$ cat config.mk
export PLATFORM = asap7
export DESIGN_NAME = adc_scan_ctrl
export DESIGN_NICKNAME = d
export VERILOG_FILES = /design/src/rtl/adc_scan_ctrl.sv
export SDC_FILE = /design/constraint.sdc
export NUM_CORES = 1
export LEC_CHECK = 0
export ABC_AREA = 1
export BUFFER_PORTS_ARGS = -buffer_cell BUFx2_ASAP7_75t_R
export CAP_MARGIN = 10
export CORE_MARGIN = 2.5
export CORE_UTILIZATION = 56
export CORNER = BC
export DETAILED_ROUTE_END_ITERATION = 16
export GPL_ROUTABILITY_DRIVEN = 0
export PLACE_DENSITY_LB_ADDON = 0.15
export SETUP_SLACK_MARGIN = 20.0
export SKIP_CTS_REPAIR_TIMING = 1
export SLEW_MARGIN = 20
export SYNTH_ARGS = -nofsm -noshare
export SYNTH_HDL_FRONTEND = slang
export SYNTH_SLANG_ARGS = --single-unit
export TNS_END_PERCENT = 30
$ cat constraint.sdc
# times in ps, capacitances in fF
create_clock -name sck -period 260 [get_ports sck]
set_input_delay 26 -clock sck [delete_from_list [all_inputs] [get_ports sck]]
set_output_delay 26 -clock sck [all_outputs]
set_load 1 [all_outputs]
$ cat src/rtl/adc_scan_ctrl.sv
// adc_scan_ctrl: periodic ADC channel scanner.
//
// Each period tick starts a scan over the channels enabled in ch_mask_i, in
// ascending order. For every channel the block drives the mux select, waits
// SETTLE_CYCLES, issues a one-cycle conversion request and waits up to
// TIMEOUT_CYCLES for the ADC result. Results go to a one-entry valid/ready
// output register tagged with the channel number.
//
// Ports:
//   sck, rst_n          clock, asynchronous active-low reset
//   en_i                scan enable (also gates the period timer)
//   period_i            scan start interval minus one
//   ch_mask_i           channel enable mask, sampled at scan start
//   clr_i               clear sticky flags
//   ch_sel_o            analog mux select
//   conv_req_o          one-cycle conversion request
//   adc_data_i/valid_i  ADC result and strobe (only honoured while waiting)
//   sample_o/ch_o       captured sample and its channel
//   sample_valid_o      sample available; sample_ready_i accepts it
//   busy_o              scan in progress
//   drop_o/miss_o/timeout_o  sticky error flags
module adc_scan_ctrl #(
  parameter int DATA_W         = 12,
  parameter int NUM_CH         = 4,
  parameter int CH_W           = 2,
  parameter int PERIOD_W       = 16,
  parameter int SETTLE_CYCLES  = 4,
  parameter int TIMEOUT_CYCLES = 64
) (
  input  logic                sck,
  input  logic                rst_n,
  input  logic                en_i,
  input  logic [PERIOD_W-1:0] period_i,
  input  logic [NUM_CH-1:0]   ch_mask_i,
  input  logic                clr_i,
  output logic [CH_W-1:0]     ch_sel_o,
  output logic                conv_req_o,
  input  logic [DATA_W-1:0]   adc_data_i,
  input  logic                adc_valid_i,
  output logic [DATA_W-1:0]   sample_o,
  output logic [CH_W-1:0]     sample_ch_o,
  output logic                sample_valid_o,
  input  logic                sample_ready_i,
  output logic                busy_o,
  output logic                drop_o,
  output logic                miss_o,
  output logic                timeout_o
);

  localparam int SET_W = (SETTLE_CYCLES > 1) ? $clog2(SETTLE_CYCLES) : 1;
  localparam int TO_W  = (TIMEOUT_CYCLES > 1) ? $clog2(TIMEOUT_CYCLES) : 1;

  typedef enum logic [1:0] {IDLE, SETTLE, REQ, WAIT} state_e;

  state_e              state_q, state_d;
  logic [PERIOD_W-1:0] count_q, count_d;
  logic [SET_W-1:0]    settle_q, settle_d;
  logic [TO_W-1:0]     tout_q, tout_d;
  logic [CH_W-1:0]     ch_q, ch_d;
  logic [NUM_CH-1:0]   rem_q, rem_d;
  logic [DATA_W-1:0]   sample_q, sample_d;
  logic [CH_W-1:0]     sample_ch_q, sample_ch_d;
  logic                valid_q, valid_d;
  logic                drop_q, drop_d;
  logic                miss_q, miss_d;
  logic                timeout_q, timeout_d;

  logic                tick;
  logic                capture;
  logic                tout_evt;
  logic                drop_evt;
  logic                xfer;
  logic [NUM_CH-1:0]   rem_clr;

  function automatic logic [CH_W-1:0] lowest_set(input logic [NUM_CH-1:0] m);
    logic found;
    lowest_set = '0;
    found      = 1'b0;
    for (int unsigned i = 0; i < NUM_CH; i++) begin
      if (m[i] && !found) begin
        lowest_set = CH_W'(i);
        found      = 1'b1;
      end
    end
  endfunction

  // Period timer: held at zero while disabled, so the first tick lands in
  // the first enabled cycle.
  always_comb begin
    tick = en_i && (count_q == '0);
    if (!en_i)     count_d = '0;
    else if (tick) count_d = period_i;
    else           count_d = count_q - PERIOD_W'(1);
  end

  // Remaining channels after the current one completes. Scanning is
  // ascending, so the lowest remaining bit is the next higher channel.
  always_comb begin
    rem_clr       = rem_q;
    rem_clr[ch_q] = 1'b0;
  end

  always_comb begin
    state_d  = state_q;
    settle_d = settle_q;
    tout_d   = tout_q;
    ch_d     = ch_q;
    rem_d    = rem_q;
    capture  = 1'b0;
    tout_evt = 1'b0;
    unique case (state_q)
      IDLE: begin
        if (tick && (ch_mask_i != '0)) begin
          rem_d    = ch_mask_i;
          ch_d     = lowest_set(ch_mask_i);
          settle_d = '0;
          state_d  = SETTLE;
        end
      end
      SETTLE: begin
        if (settle_q == SET_W'(SETTLE_CYCLES - 1)) state_d  = REQ;
        else                                       settle_d = settle_q + SET_W'(1);
      end
      REQ: begin
        tout_d  = '0;
        state_d = WAIT;
      end
      WAIT: begin
        if (adc_valid_i)                              capture  = 1'b1;
        else if (tout_q == TO_W'(TIMEOUT_CYCLES - 1)) tout_evt = 1'b1;
        else                                          tout_d   = tout_q + TO_W'(1);
        if (capture || tout_evt) begin
          rem_d = rem_clr;
          if (en_i && (rem_clr != '0)) begin
            ch_d     = lowest_set(rem_clr);
            settle_d = '0;
            state_d  = SETTLE;
          end else begin
            state_d = IDLE;
          end
        end
      end
      default: state_d = IDLE;
    endcase
  end

  // One-entry output slot; a capture may replace data leaving the same cycle.
  always_comb begin
    xfer        = valid_q && sample_ready_i;
    sample_d    = sample_q;
    sample_ch_d = sample_ch_q;
    valid_d     = valid_q && !xfer;
    drop_evt    = 1'b0;
    if (capture) begin
      if (!valid_q || xfer) begin
        sample_d    = adc_data_i;
        sample_ch_d = ch_q;
        valid_d     = 1'b1;
      end else begin
        drop_evt = 1'b1;
      end
    end
  end

  // Sticky flags: a set event in the clearing cycle takes priority.
  always_comb begin
    drop_d    = drop_q;
    miss_d    = miss_q;
    timeout_d = timeout_q;
    if (drop_evt)                       drop_d    = 1'b1;
    else if (clr_i)                     drop_d    = 1'b0;
    if (tick && (state_q != IDLE))      miss_d    = 1'b1;
    else if (clr_i)                     miss_d    = 1'b0;
    if (tout_evt)                       timeout_d = 1'b1;
    else if (clr_i)                     timeout_d = 1'b0;
  end

  always_ff @(posedge sck or negedge rst_n) begin
    if (!rst_n) begin
      state_q     <= IDLE;
      count_q     <= '0;
      settle_q    <= '0;
      tout_q      <= '0;
      ch_q        <= '0;
      rem_q       <= '0;
      sample_q    <= '0;
      sample_ch_q <= '0;
      valid_q     <= 1'b0;
      drop_q      <= 1'b0;
      miss_q      <= 1'b0;
      timeout_q   <= 1'b0;
    end else begin
      state_q     <= state_d;
      count_q     <= count_d;
      settle_q    <= settle_d;
      tout_q      <= tout_d;
      ch_q        <= ch_d;
      rem_q       <= rem_d;
      sample_q    <= sample_d;
      sample_ch_q <= sample_ch_d;
      valid_q     <= valid_d;
      drop_q      <= drop_d;
      miss_q      <= miss_d;
      timeout_q   <= timeout_d;
    end
  end

  assign ch_sel_o       = ch_q;
  assign conv_req_o     = (state_q == REQ);
  assign busy_o         = (state_q != IDLE);
  assign sample_o       = sample_q;
  assign sample_ch_o    = sample_ch_q;
  assign sample_valid_o = valid_q;
  assign drop_o         = drop_q;
  assign miss_o         = miss_q;
  assign timeout_o      = timeout_q;

endmodule
== Word level (Yosys, flattened, before mapping) ==
Cells that the tools add are included.

* Register bits: 50
* Bits of input ports: 38
* Output and inout port bits: 22
* Logic and storage cells: 137

* Add/subtract/negate cells: 3
* Magnitude comparators: 2
* Eq/ne operators: 12
* Mux-type cells: 66
* Bitwise gates (word level): 2
* Reduce and logical (&&, ||, !) cells: 40

{| class="wikitable"
|+ Operator list
! operator !! count
|-
| 1-bit 2-to-1 mux || 40
|-
| 16-bit 2-to-1 mux || 2
|-
| 2-bit 2-to-1 mux || 14
|-
| 16-bit zero test || 1
|-
| 16-bit by 1-bit subtractor with 16-bit output (second input constant) || 1
|-
| 2-bit != test (second input constant) || 7
|-
| 1-bit logical AND || 13
|-
| 6-bit 2-to-1 mux || 2
|-
| 6-bit one-hot mux with 2 select lines || 1
|-
| 2-bit nonzero test || 6
|-
| 3-bit AND reduction || 3
|-
| 1-bit zero test || 8
|-
| 4-bit 2-to-1 mux || 2
|-
| 2-bit one-hot mux with 4 select lines || 1
|-
| 4-bit one-hot mux with 2 select lines || 1
|-
| 4-bit nonzero test || 2
|-
| 6-bit by 1-bit adder with 6-bit output (second input constant) || 1
|-
| 2-bit equality test (second input constant) || 3
|-
| 6-bit equality test (second input constant) || 1
|-
| 2-bit one-hot mux with 3 select lines || 1
|-
| 5-bit AND reduction || 1
|-
| 4-bit AND || 1
|-
| 4-bit NOT || 1
|-
| 2-bit one-hot mux with 2 select lines || 1
|-
| 10 further kinds || 11
|}

== Depth between registers and ports, before layout ==
Gate-level depths: netlist (run 1).

* Depth after elaboration: 29
* Gate-level depth with buffers: 8
* Mapped depth without buffers: 8

== Worst setup path after synthesis (run 1) ==
Ideal clock, no wire load.

* Path kind: register -> register
* Start: reg count_q[0]
* End: reg count_q[13]
* Library setup time: 14.6 ps
* Data arrival time: 187.5 ps
* Data required time: 245.4 ps
* Slack: 57.9 ps
* Cell stages (with the launch flop): 9
* Buffers on the path: 1
* Period minus slack after synthesis: 202.1 ps
* Cells stage by stage: DFFASRHQNx1 NAND2x2 NOR2x2 NAND3x1 NOR2x2 INVx2 BUFx3 OA21x2 OA21x2

* Cells in the longest elaborated chain, start to end: 4
* Elaborated cells between the ends (all ways): 5
* Classes of those cells: 1 x add/sub; 2 x mux; 2 x reduce/logical

{| class="wikitable"
|+ RTL lines
! element !! RTL line !! source
|-
| start, declared || 56 || <nowiki>logic [PERIOD_W-1:0] count_q, count_d;</nowiki>
|-
| start signal, assigned || 194 || <nowiki>count_q <= count_d;</nowiki>
|-
| parallel branches: the longest is 2 deep, another holds 16-bit by 1-bit subtractor with 16-bit output || -- ||
|-
| 16-bit 2-to-1 mux (*) || 92 || <nowiki>else if (tick) count_d = period_i;</nowiki>
|-
| 16-bit 2-to-1 mux (*) || 91 || <nowiki>if (!en_i) count_d = '0;</nowiki>
|-
| net count_d[13] || 56 ||
|}

Mark *: on every way through the listed nets, which the timed path passes.
A chain may end at the register's enable or synchronous reset.

== Worst setup path after layout (run 1) ==
* Start: reg state_q[0]
* End: reg rem_q[1]

* Cells in the longest elaborated chain, start to end: 3
* Elaborated cells between the ends (all ways): 7
* Classes of those cells: 3 x eq/ne; 1 x mux; 3 x reduce/logical

{| class="wikitable"
|+ RTL lines
! element !! RTL line !! source
|-
| start, declared || 55 || <nowiki>state_e state_q, state_d;</nowiki>
|-
| start signal, assigned || 193 || <nowiki>state_q <= state_d;</nowiki>
|-
| 2-bit equality test or 2-bit zero test (tied branches) || 111 || <nowiki>unique case (state_q)</nowiki>
|-
| 2-bit != test (no source line) or 2-bit nonzero test (tied branches) || -- ||
|-
| 3-bit AND reduction (no source line) || -- ||
|-
| end signal, assigned || 198 || <nowiki>rem_q <= rem_d;</nowiki>
|-
| end, declared || 60 || <nowiki>logic [NUM_CH-1:0] rem_q, rem_d;</nowiki>
|}

Several ways; a longest one is shown, not always the timed one.

==> summary.txt, run 1 <==
Synth
  – Mean post-synth cell area: 0.142 sq um
  – Cells after synthesis: 291
  – Adder-cell area share of the yosys netlist: 0%
  – Yosys reg bits: 50
  – Yosys cell types: 31
  – Compound-Gate Fraction of Synth Area: between 20% and 30%
  – Seq/Total Area, Yosys: between 40% and 50%
  – Xor/xnor share of the synthesized area: under 10%
  – Ys Warns: 1
  – Post-synthesis simple-gate area fraction: 22.2%
  – Largest family of logic cells by synthesized area: simple AND/OR/NAND/NOR gates
  – Mapped Area: roughly 41 sq um

Flow run
  – Maximum Capacitance Violations: 0

Power and ir drop
  – Pwr/cell area: 30500 nW/um^2
  – Power, Total: approximately 1.6 mW
  – Peak supply drop: 6530 uV
  – P_leak: roughly 24 nW

Clocking
  – CTS HTree Levels: 2
  – Clk slew on worst S/H paths: around 36 ps
  – Clock buffer depth: 2
  – Sink Count: 50
  – CTS Buf Count: 5
  – Clk Latency, worst-skew pair: about 44 ps
  – CTS tree: built
  – CTS root buffer: BUFx2

Finish
  – FF/Latch Area: about 19 sq um
  – Final instance area: slightly above 50 sq um
  – Area delta synth->final: 25.1%
  – # diodes: 0
  – Fillers: ~410
  – Layout cell share with drive strength beyond 1: about a third
  – Multi-input gate area: 19.5 sq um
  – Fin util: 72.2%
  – Final nets: 465

Timing
  – Slew headroom: around half
  – Clk_skew: about 5.6 ps
  – Setup TNS: 0 ps
  – Fin crit period: about 220 ps
  – Slew Limit Fails: 0
  – Slew at the pin closest to its max-slew limit: roughly 160 ps
  – Final setup vio count: 0
  – Final worst-path cycle share: 84.2%
  – Final Hold Vio Count: 0
  – Maximum clock rate: roughly 4.6 GHz
  – RSZ-0062 raised after global routing: no

Drt
  – Wire per inst: 1.66 um
  – Vias: between 2000 and 3000
  – Detailed-route vias per instance: between 5 and 6
  – DRC: 0
  – DR pass1 iterations: 2
  – ANT nets after route: 0
  – DR iter-0 viols: 65
  – Routed WL: 812 um

Floorplanning
  – Die area: roughly 180 sq um
  – Die height: approximately 14 um
  – Initial Util: 57.7%
  – Total core area: just over 70 sq um
  – Number of placement rows: 31
  – Top Ports: 60
  – Die X: roughly 14 um

Placement
  – Port-buffer cells: 59
  – Placed cell areas: approximately 49 sq um
  – Final HPWL DP: 650 um

Critical path
  – Worst Path Max Fanout: 8
  – CP endpoint kind: flip-flop
  – CP required: 289 ps
  – Critical Path Start Type: flip-flop
  – Crit path kind: reg -> reg
  – Arr. time, crit path: between 200 and 250 ps

Run status
  – Status: finished, final reports clean

GRT
  – GR Overflow Total: 0
  – Gr usage total: roughly 5.2%
  – Largest net degree at the start of global routing: 51
  – Global-route wire length before repair: about 1.3 mm
  – Vias in the first global route: about 2600

Min path
  – Hold WC Path Type: in -> reg
[sequential cells by signal, summed over array words and instances (netlist names)]
signal,count
timeout_o,1
sample_o,12
tout_q,6
settle_q,2
rem_q,4
sample_valid_o,1
count_q,16
sample_ch_o,2
ch_sel_o,2
miss_o,1
state_q,2
drop_o,1
[worst paths after layout]
path / from / endpoint / cells past startpoint / slack, ps
min in group asynchronous: rst_n / sample_o[5]$_DFFE_PN0P_ / 1 / 8
max: state_q[0]$_DFFE_PN0P_ / rem_q[1]$_DFFE_PN0P_ / 8 / 41
min: adc_data_i[5] / sample_o[5]$_DFFE_PN0P_ / 3 / 3
min reg2reg: settle_q[1]$_DFFE_PN0P_ / settle_q[1]$_DFFE_PN0P_ / 1 / 40
max in group asynchronous: rst_n / ch_sel_o[1]$_DFFE_PN0P_ / 1 / 214
max reg2reg: state_q[0]$_DFFE_PN0P_ / rem_q[1]$_DFFE_PN0P_ / 8 / 41
[kinds of logic after synthesis]
group                     Yosys count
DFF                                50
and+or+nand+nor                    94
xor gates and xnor gates            8
AOI/OAI and AO/OA                  82
other                               1
buffers and inverters              56
[synthesized netlist by cell type]
cell / count / area share [%]
DFFASRHQNx1: 50 / 46
INVx1: 47 / 5.0
NOR2x1: 34 / 7.2
NAND2x1: 26 / 5.5
AO21x1: 24 / 5.1
OA21x2: 15 / 3.7
AOI21x1: 14 / 4.0
AND2x2: 12 / 2.5
OAI21x1: 12 / 3.4
AND3x1: 8 / 1.7
XNOR2x2: 7 / 2.7
OA211x2: 6 / 1.7
NOR2x2: 5 / 1.8
AO32x1: 3 / 0.85
BUFx3: 3 / 0.64
INVx2: 3 / 0.42
NAND3x1: 3 / 1.2
OAI22x1: 3 / 1.1
BUFx2: 2 / 0.35
NAND2x2: 2 / 0.71
OR4x1: 2 / 0.50
AO211x2: 1 / 0.57
AO22x1: 1 / 0.32
AOI211x1: 1 / 0.42
AOI22x1: 1 / 0.35
INVx4: 1 / 0.21
NAND3x2: 1 / 0.71
NOR3x1: 1 / 0.39
OA221x2: 1 / 0.57
TIEHIx1: 1 / 0.11
XOR2x2: 1 / 0.39
[layer usage]
metal | wire length, um | share of wire (%) | GRT usage (%)
M7 | 0 | 0 | 0
M6 | 0 | 0 | 0
M5 | 83 | 10 | 2.62
M4 | 85 | 10 | 2.26
M3 | 371 | 46 | 9.69
M2 | 272 | 33 | 11.0
[through the flow]
step,hold WS (ps),setup slack (ps),cells
floorplan,9.10,57.9,340
global placement,37.9,54.7,456
detailed placement,38.6,50.0,456
CTS,-9.51,44.2,464
global route,-0.0194,35.1,490
finish,3.48,41.0,490
[critical path, cell delays in order, from the launching register on]
cell and delay [ps]:
DFFASRHQNx1 62, NOR2x2 24, INVx4 17, NOR2x2 13
OAI21x1 16, NAND2x1 12, AOI21x1 35, NAND2x1 15
OAI21x1 8
[layout make-up]
type | count | area share [%]
Clock buffer | 5 | 0.707
Clock inverter | 3 | 0.480
Inverter | 51 | 4.49
Multi-Input combinational cell | 184 | 37.8
Sequential cell | 50 | 36.7
Tap cell | 62 | 3.50
Tie cell | 50 | 4.24
Timing Repair Buffer | 85 | 12.0
[where the power goes]
part           leakage (nW)  switching, mW  total, mW  internal, mW
logic                  17.8          0.482      0.894         0.413
clock network         0.397         0.0984      0.133        0.0343
registers              5.47          0.119      0.548         0.429
[layout by cell type (no fill, tap or decap), drive strengths merged, types with 2 or more instances in the layout]
cell and n:
NAND2 28, AO32 3, DFFASRHQN 50, INV 54
OR4 2, OAI21 12, OAI22 3, AO21 24
OA21 15, XNOR2 7, AND2 12, BUF 90
AND3 8, OA211 6, TIEHI 50, NOR2 39
AOI21 14, NAND3 4
Power figures use the tool's default switching activity.
==> run 2: changes to the inputs <==
==> constraint.sdc (replaced) <==
# times in ps, capacitances in fF
create_clock -name sck -period 220 [get_ports sck]
set_input_delay 22 -clock sck [delete_from_list [all_inputs] [get_ports sck]]
set_output_delay 22 -clock sck [all_outputs]
set_load 1 [all_outputs]
==> summary.txt, run 2 (synthesis gave the netlist of run 1 again) <==
Timing
  – Final worst-path cycle share: 91.2% (+6.9 points)
  – Slew at the pin closest to its max-slew limit: 164 ps (-1.21 ps)
  – RSZ-0062 raised after global routing: yes
  – Final Hold Vio Count: 0 (unchanged)
  – Slew headroom: 48.8% (+0.38 points)
  – Final Worst Setup Slack: 19.4 ps (-21.6 ps)
  – Final setup vio count: 0 (unchanged)
  – Clk_skew: 6.20 ps (+0.636 ps)
  – Maximum clock rate: 4.99 GHz (+9.2%)
  – Fin crit period: 201 ps (-18.4 ps)
  – Slew Limit Fails: 0 (unchanged)
  – Setup TNS: 0 ps (unchanged)

Clocking
  – CTS HTree Levels: 2 (unchanged)
  – CTS tree: built
  – Clk slew on worst S/H paths: 38 ps (+2 ps)
  – Clock buffer depth: 2 (unchanged)
  – CTS root buffer: BUFx2
  – Sink Count: 50 (unchanged)
  – Clk Latency, worst-skew pair: 45 ps (about the same)
  – CTS Buf Count: 5 (unchanged)

Placement
  – Final HPWL DP: 652 um (+0.35%)
  – Port-buffer cells: 59 (unchanged)
  – Pre-CTS setup slack: 14.6 ps (-35.4 ps)

Finish
  – Biggest register: count_q
  – Area delta synth->final: 33.6%
  – Final nets: 504 (+8.4%)
  – FF/Latch Area: 19.0 sq um (unchanged)
  – Fillers: 363 (-11%)
  – # diodes: 0 (unchanged)
  – Max reg flops: 16 (unchanged)
  – Multi-input gate area: 19.8 sq um (+1.3%)
  – Layout cell share with drive strength beyond 1: 40.7% (+6.1 points)
  – Most common cell after layout, fill and taps aside: BUFx2
  – Most frequent cells in the layout: BUFx2, DFFASRHQNx1, TIEHIx1

Critical path
  – Worst Path Max Fanout: 8 (unchanged)
  – Critical Path Max Stage Delay: 58 ps (-5 ps)
  – CP endpoint kind: flip-flop
  – CP delay by family, top: simple AND/OR/NAND/NOR gates
  – Critical Path Start Type: flip-flop
  – Crit path kind: reg -> reg
  – Worst Setup SP: count_q[1]$_DFF_PN0_
  – Critical R2R Launch: count_q[1]$_DFF_PN0_
  – Arr. time, crit path: 230 ps (-18 ps)
  – Critical path's slowest cell: DFFASRHQNx1
  – CP required: 249 ps (-40 ps)
  – Crit path buf inv count: 1 (unchanged)
  – CP cell instances: NAND2x2 -> NOR2x2 -> NAND2x2 -> NOR2x2 -> NAND3x2 -> AOI21x1 -> BUFx6f -> OAI21x1

GRT
  – Largest net degree at the start of global routing: 51 (unchanged)
  – Global-route wire length before repair: 1.31 mm (+4.6%)
  – GR Overflow Total: 0 (unchanged)
  – Vias in the first global route: 2722 (+4.4%)
  – Gr usage total: 5.44% (+0.23 points)

Drt
  – Detailed-route vias per instance: 5.75 (-1.8%)
  – ANT nets after route: 0 (unchanged)
  – Vias: 3041 (+6.0%)
  – DR iter-0 viols: 49 (-25%)
  – DRC: 0 (unchanged)
  – Routed WL: 864 um (+6.4%)
  – DR pass1 iterations: 3 (+1)
  – Wire per inst: 1.63 um (-1.4%)

Power and ir drop
  – P_leak: 26.6 nW (+13%)
  – Peak supply drop: 9110 uV (+40%)
  – Pwr/cell area: 36200 nW/um^2 (+19%)

Floorplanning
  – Total core area: 71.4 sq um (unchanged)
  – Die height: 13.6 um (unchanged)
  – Die X: 13.6 um (unchanged)
  – Initial Util: 57.7% (unchanged)
  – Die area: 184 sq um (unchanged)
  – Top Ports: 60 (unchanged)
  – Number of placement rows: 31 (unchanged)

Min path
  – Hold WC Path Type: in -> async

Run status
  – Status: finished, final reports clean

Flow run
  – Maximum Capacitance Violations: 0 (unchanged)
==> run 2: cell count changes in the layout (fill, tap and decap cells not counted), sizes merged <==
cell / before / now
BUF: 90 / 129
==> run 2: final cells by class <==
type | instances | area share [%]
Timing Repair Buffer | 124 | 17.1
Clock buffer | 5 | 0.662
Multi-Input combinational cell | 184 | 35.9
Clock inverter | 3 | 0.450
Tap cell | 62 | 3.28
Inverter | 51 | 4.24
Tie cell | 50 | 3.97
Sequential cell | 50 | 34.4
==> run 2: worst paths after layout <==
| check | endpoint | slack, ps | cells past startpoint |
|---|---|---|---|
| max | rem_q[1]$_DFFE_PN0P_ | 19 | 8 |
| min | sample_valid_o$_DFF_PN0_ | 1 | 1 |
| max reg2reg | rem_q[1]$_DFFE_PN0P_ | 19 | 8 |
| min reg2reg | settle_q[1]$_DFFE_PN0P_ | 39 | 1 |
| max in group asynchronous | state_q[1]$_DFFE_PN0P_ | 181 | 1 |
| min in group sck | count_q[2]$_DFF_PN0_ | 3 | 3 |
==> run 2: where the power goes <==
group | total [mW] | internal [mW] | switching [mW]
Combinational | 1.20 | 0.578 | 0.623
Clock | 0.160 | 0.0413 | 0.119
Sequential | 0.634 | 0.507 | 0.127
==> run 2: stage by stage <==
stage                     hold slack, ps  power [mW]  utilization, %  instances  cell area (sq um)
after floorplan                     5.10        1.55               -        340               43.5
after global placement              37.0        1.73            69.8        463               49.9
after detailed placement            37.1        1.74            69.8        463               49.9
after CTS                          -13.0        1.90            70.7        471               50.5
after global routing                1.80        2.08            77.1        529               55.1
final                               1.14        1.99            77.1        529               55.1
==> run 2: routing by layer <==
metal	routed length (um)	global-route usage, %	vias to the layer above
M1	-	-	1233
M2	307	11.9	1619
M3	402	10.0	156
M4	107	2.53	33
M5	46	2.18	0
M6	0	0	0
M7	0	0	-
==> run 3: changes to the inputs <==
--- a/config.mk
+++ b/config.mk
@@ -14,7 +14,6 @@
 export DETAILED_ROUTE_END_ITERATION = 16
 export GPL_ROUTABILITY_DRIVEN = 0
 export PLACE_DENSITY_LB_ADDON = 0.15
-export SETUP_SLACK_MARGIN = 20.0
 export SKIP_CTS_REPAIR_TIMING = 1
 export SLEW_MARGIN = 20
 export SYNTH_ARGS = -nofsm -noshare
==> summary.txt, run 3 (synthesis gave the netlist of run 1 again) <==
Run status
  – Status: finished, final reports clean

Clocking
  – Sink Count: 50 (unchanged)
  – CTS Buf Count: 5 (unchanged)
  – CTS root buffer: BUFx2
  – Clk slew on worst S/H paths: 34 ps (-4 ps)
  – CTS tree: built
  – Clock buffer depth: 2 (unchanged)
  – Clk Latency, worst-skew pair: 44 ps (about the same)
  – CTS HTree Levels: 2 (unchanged)

Timing
  – Slew Limit Fails: 0 (unchanged)
  – Worst hold slack: 3.05 ps (+1.91 ps)
  – Final worst-path cycle share: 95.5% (+4.3 points)
  – Slew headroom: 48.2% (-0.65 points)
  – Maximum clock rate: 4.76 GHz (-4.5%)
  – Final Hold Vio Count: 0 (unchanged)
  – RSZ-0062 raised after global routing: no
  – Clk_skew: 5.78 ps (-0.421 ps)
  – Fin crit period: 210 ps (+9.48 ps)
  – Setup TNS: 0 ps (unchanged)
  – Slew at the pin closest to its max-slew limit: 166 ps (+2.08 ps)
  – Final setup vio count: 0 (unchanged)

Min path
  – Min-delay src: period_i[15]
  – Hold WC Path Type: in -> reg
  – Worst hold path endpoint: count_q[15]$_DFF_PN0_
  – Hold path cells: 3

Floorplanning
  – Die area: 184 sq um (unchanged)
  – Die X: 13.6 um (unchanged)
  – Number of placement rows: 31 (unchanged)
  – Initial Util: 57.7% (unchanged)
  – Die height: 13.6 um (unchanged)
  – Top Ports: 60 (unchanged)
  – Total core area: 71.4 sq um (unchanged)

GRT
  – Global-route wire length before repair: 1.28 mm (-2.5%)
  – GR Overflow Total: 0 (unchanged)
  – Largest net degree at the start of global routing: 51 (unchanged)
  – Gr usage total: 5.35% (-0.085 points)
  – Vias in the first global route: 2651 (-2.6%)

Drt
  – ANT nets after route: 0 (unchanged)
  – Detailed-route vias per instance: 5.96 (+3.7%)
  – Vias: 3071 (+0.99%)
  – DR iter-0 viols: 57 (+16%)
  – Routed WL: 868 um (+0.46%)
  – DRC: 0 (unchanged)
  – DR pass1 iterations: 2 (-1)
  – Wire per inst: 1.69 um (+3.2%)

Finish
  – Fin util: 75.1% (-2.0 points)
  – Max reg flops: 16 (unchanged)
  – Most common cell after layout, fill and taps aside: BUFx2
  – # diodes: 0 (unchanged)
  – Final nets: 490 (-2.8%)
  – Area delta synth->final: 30.1%
  – Most frequent cells in the layout: BUFx2, DFFASRHQNx1, TIEHIx1
  – Layout Cells excl Fill: 515 (-2.6%)
  – Fillers: 379 (+4.4%)
  – Layout cell share with drive strength beyond 1: 38.2% (-2.5 points)
  – Biggest register: count_q

Critical path
  – R2R Path End: ch_sel_o[1]$_DFFE_PN0P_
  – R2r setup slk: 10 ps (-9 ps)
  – Critical Path Max Stage Delay: 63 ps (+5 ps)
  – CP cell instances: NOR2x2 -> INVx4 -> NOR2x2 -> OAI21x1 -> NAND2x1 -> AOI21x1 -> NAND3x1 -> NAND2x1
  – Worst Path Max Fanout: 8 (unchanged)
  – Critical R2R Launch: state_q[0]$_DFFE_PN0P_
  – Crit path kind: reg -> reg
  – Arr. time, crit path: 240 ps (+10 ps)
  – Critical Path Start Type: flip-flop
  – Critical path's slowest cell: DFFASRHQNx1
  – CP endpoint kind: flip-flop
  – CP required: 250 ps (about the same)
  – Worst R2R Path Depth: 8 (unchanged)

Power and ir drop
  – P_leak: 25.2 nW (-5.3%)
  – Peak supply drop: 8840 uV (-2.9%)
  – Pwr/cell area: 35600 nW/um^2 (-1.7%)

Placement
  – Placed insts: 461 (-0.43%)
  – Final HPWL DP: 666 um (+2.1%)
  – Port-buffer cells: 59 (unchanged)

Flow run
  – Maximum Capacitance Violations: 0 (unchanged)
## run 3: report_power, final
group / leakage [nW] / switching (mW) / total [mW] / internal, mW
registers: 5.47 / 0.134 / 0.641 / 0.507
clock network: 0.468 / 0.113 / 0.170 / 0.0571
logic: 19.3 / 0.587 / 1.10 / 0.512
## run 3: worst max path at each step
stage / startpoint / cells past startpoint / endpoint / slack (ps)
after detailed placement: count_q[0]$_DFF_PN0_ / 8 / rem_q[3]$_DFFE_PN0P_ / 12
final: state_q[0]$_DFFE_PN0P_ / 8 / ch_sel_o[1]$_DFFE_PN0P_ / 10
after global routing: state_q[0]$_DFFE_PN0P_ / 8 / ch_sel_o[0]$_DFFE_PN0P_ / 3
after floorplan: count_q[0]$_DFF_PN0_ / 8 / count_q[13]$_DFF_PN0_ / 18
after CTS: count_q[0]$_DFF_PN0_ / 8 / rem_q[1]$_DFFE_PN0P_ / 7
after global placement: count_q[0]$_DFF_PN0_ / 8 / rem_q[2]$_DFFE_PN0P_ / 17
## run 3: layout make-up
type,count,area (sq um),area share [%]
well taps,62,1.81,3.37
multi-input cells,184,19.5,36.4
flip-flops and latches,50,19.0,35.3
clock buffers,6,0.539,1.01
tie cells,50,2.19,4.08
repair buffers,110,8.16,15.2
clock inverters,2,0.146,0.272
inverters,51,2.32,4.32
## run 3: stage by stage
stage / setup WS [ps] / instance area [sq um] / total power [mW]
2_1_floorplan: 17.9 / 43.4 / 1.53
3_3_place_gp: 16.7 / 49.6 / 1.71
3_5_place_dp: 12.4 / 49.6 / 1.73
4_1_cts: 7.29 / 50.3 / 1.89
5_1_grt: 2.61 / 53.6 / 1.98
6_report: 9.95 / 53.6 / 1.91
## run 3: metal layers
metal / track usage (%) / share of wire (%) / wire length, um
M2: 10.6 / 33 / 283
M3: 10.5 / 49 / 421
M4: 1.94 / 9.3 / 81
M5: 3.17 / 9.3 / 81
M6: 0 / 0 / 0
M7: 0 / 0 / 0
## run 3: critical path: cells and delay by family, from the launching register on
| kind | cells | cell delay [ps] |
|---|---|---|
| buf+inv | 1 | 10 |
| compound gates | 2 | 52 |
| flops | 1 | 63 |
| simple gates | 5 | 71 |
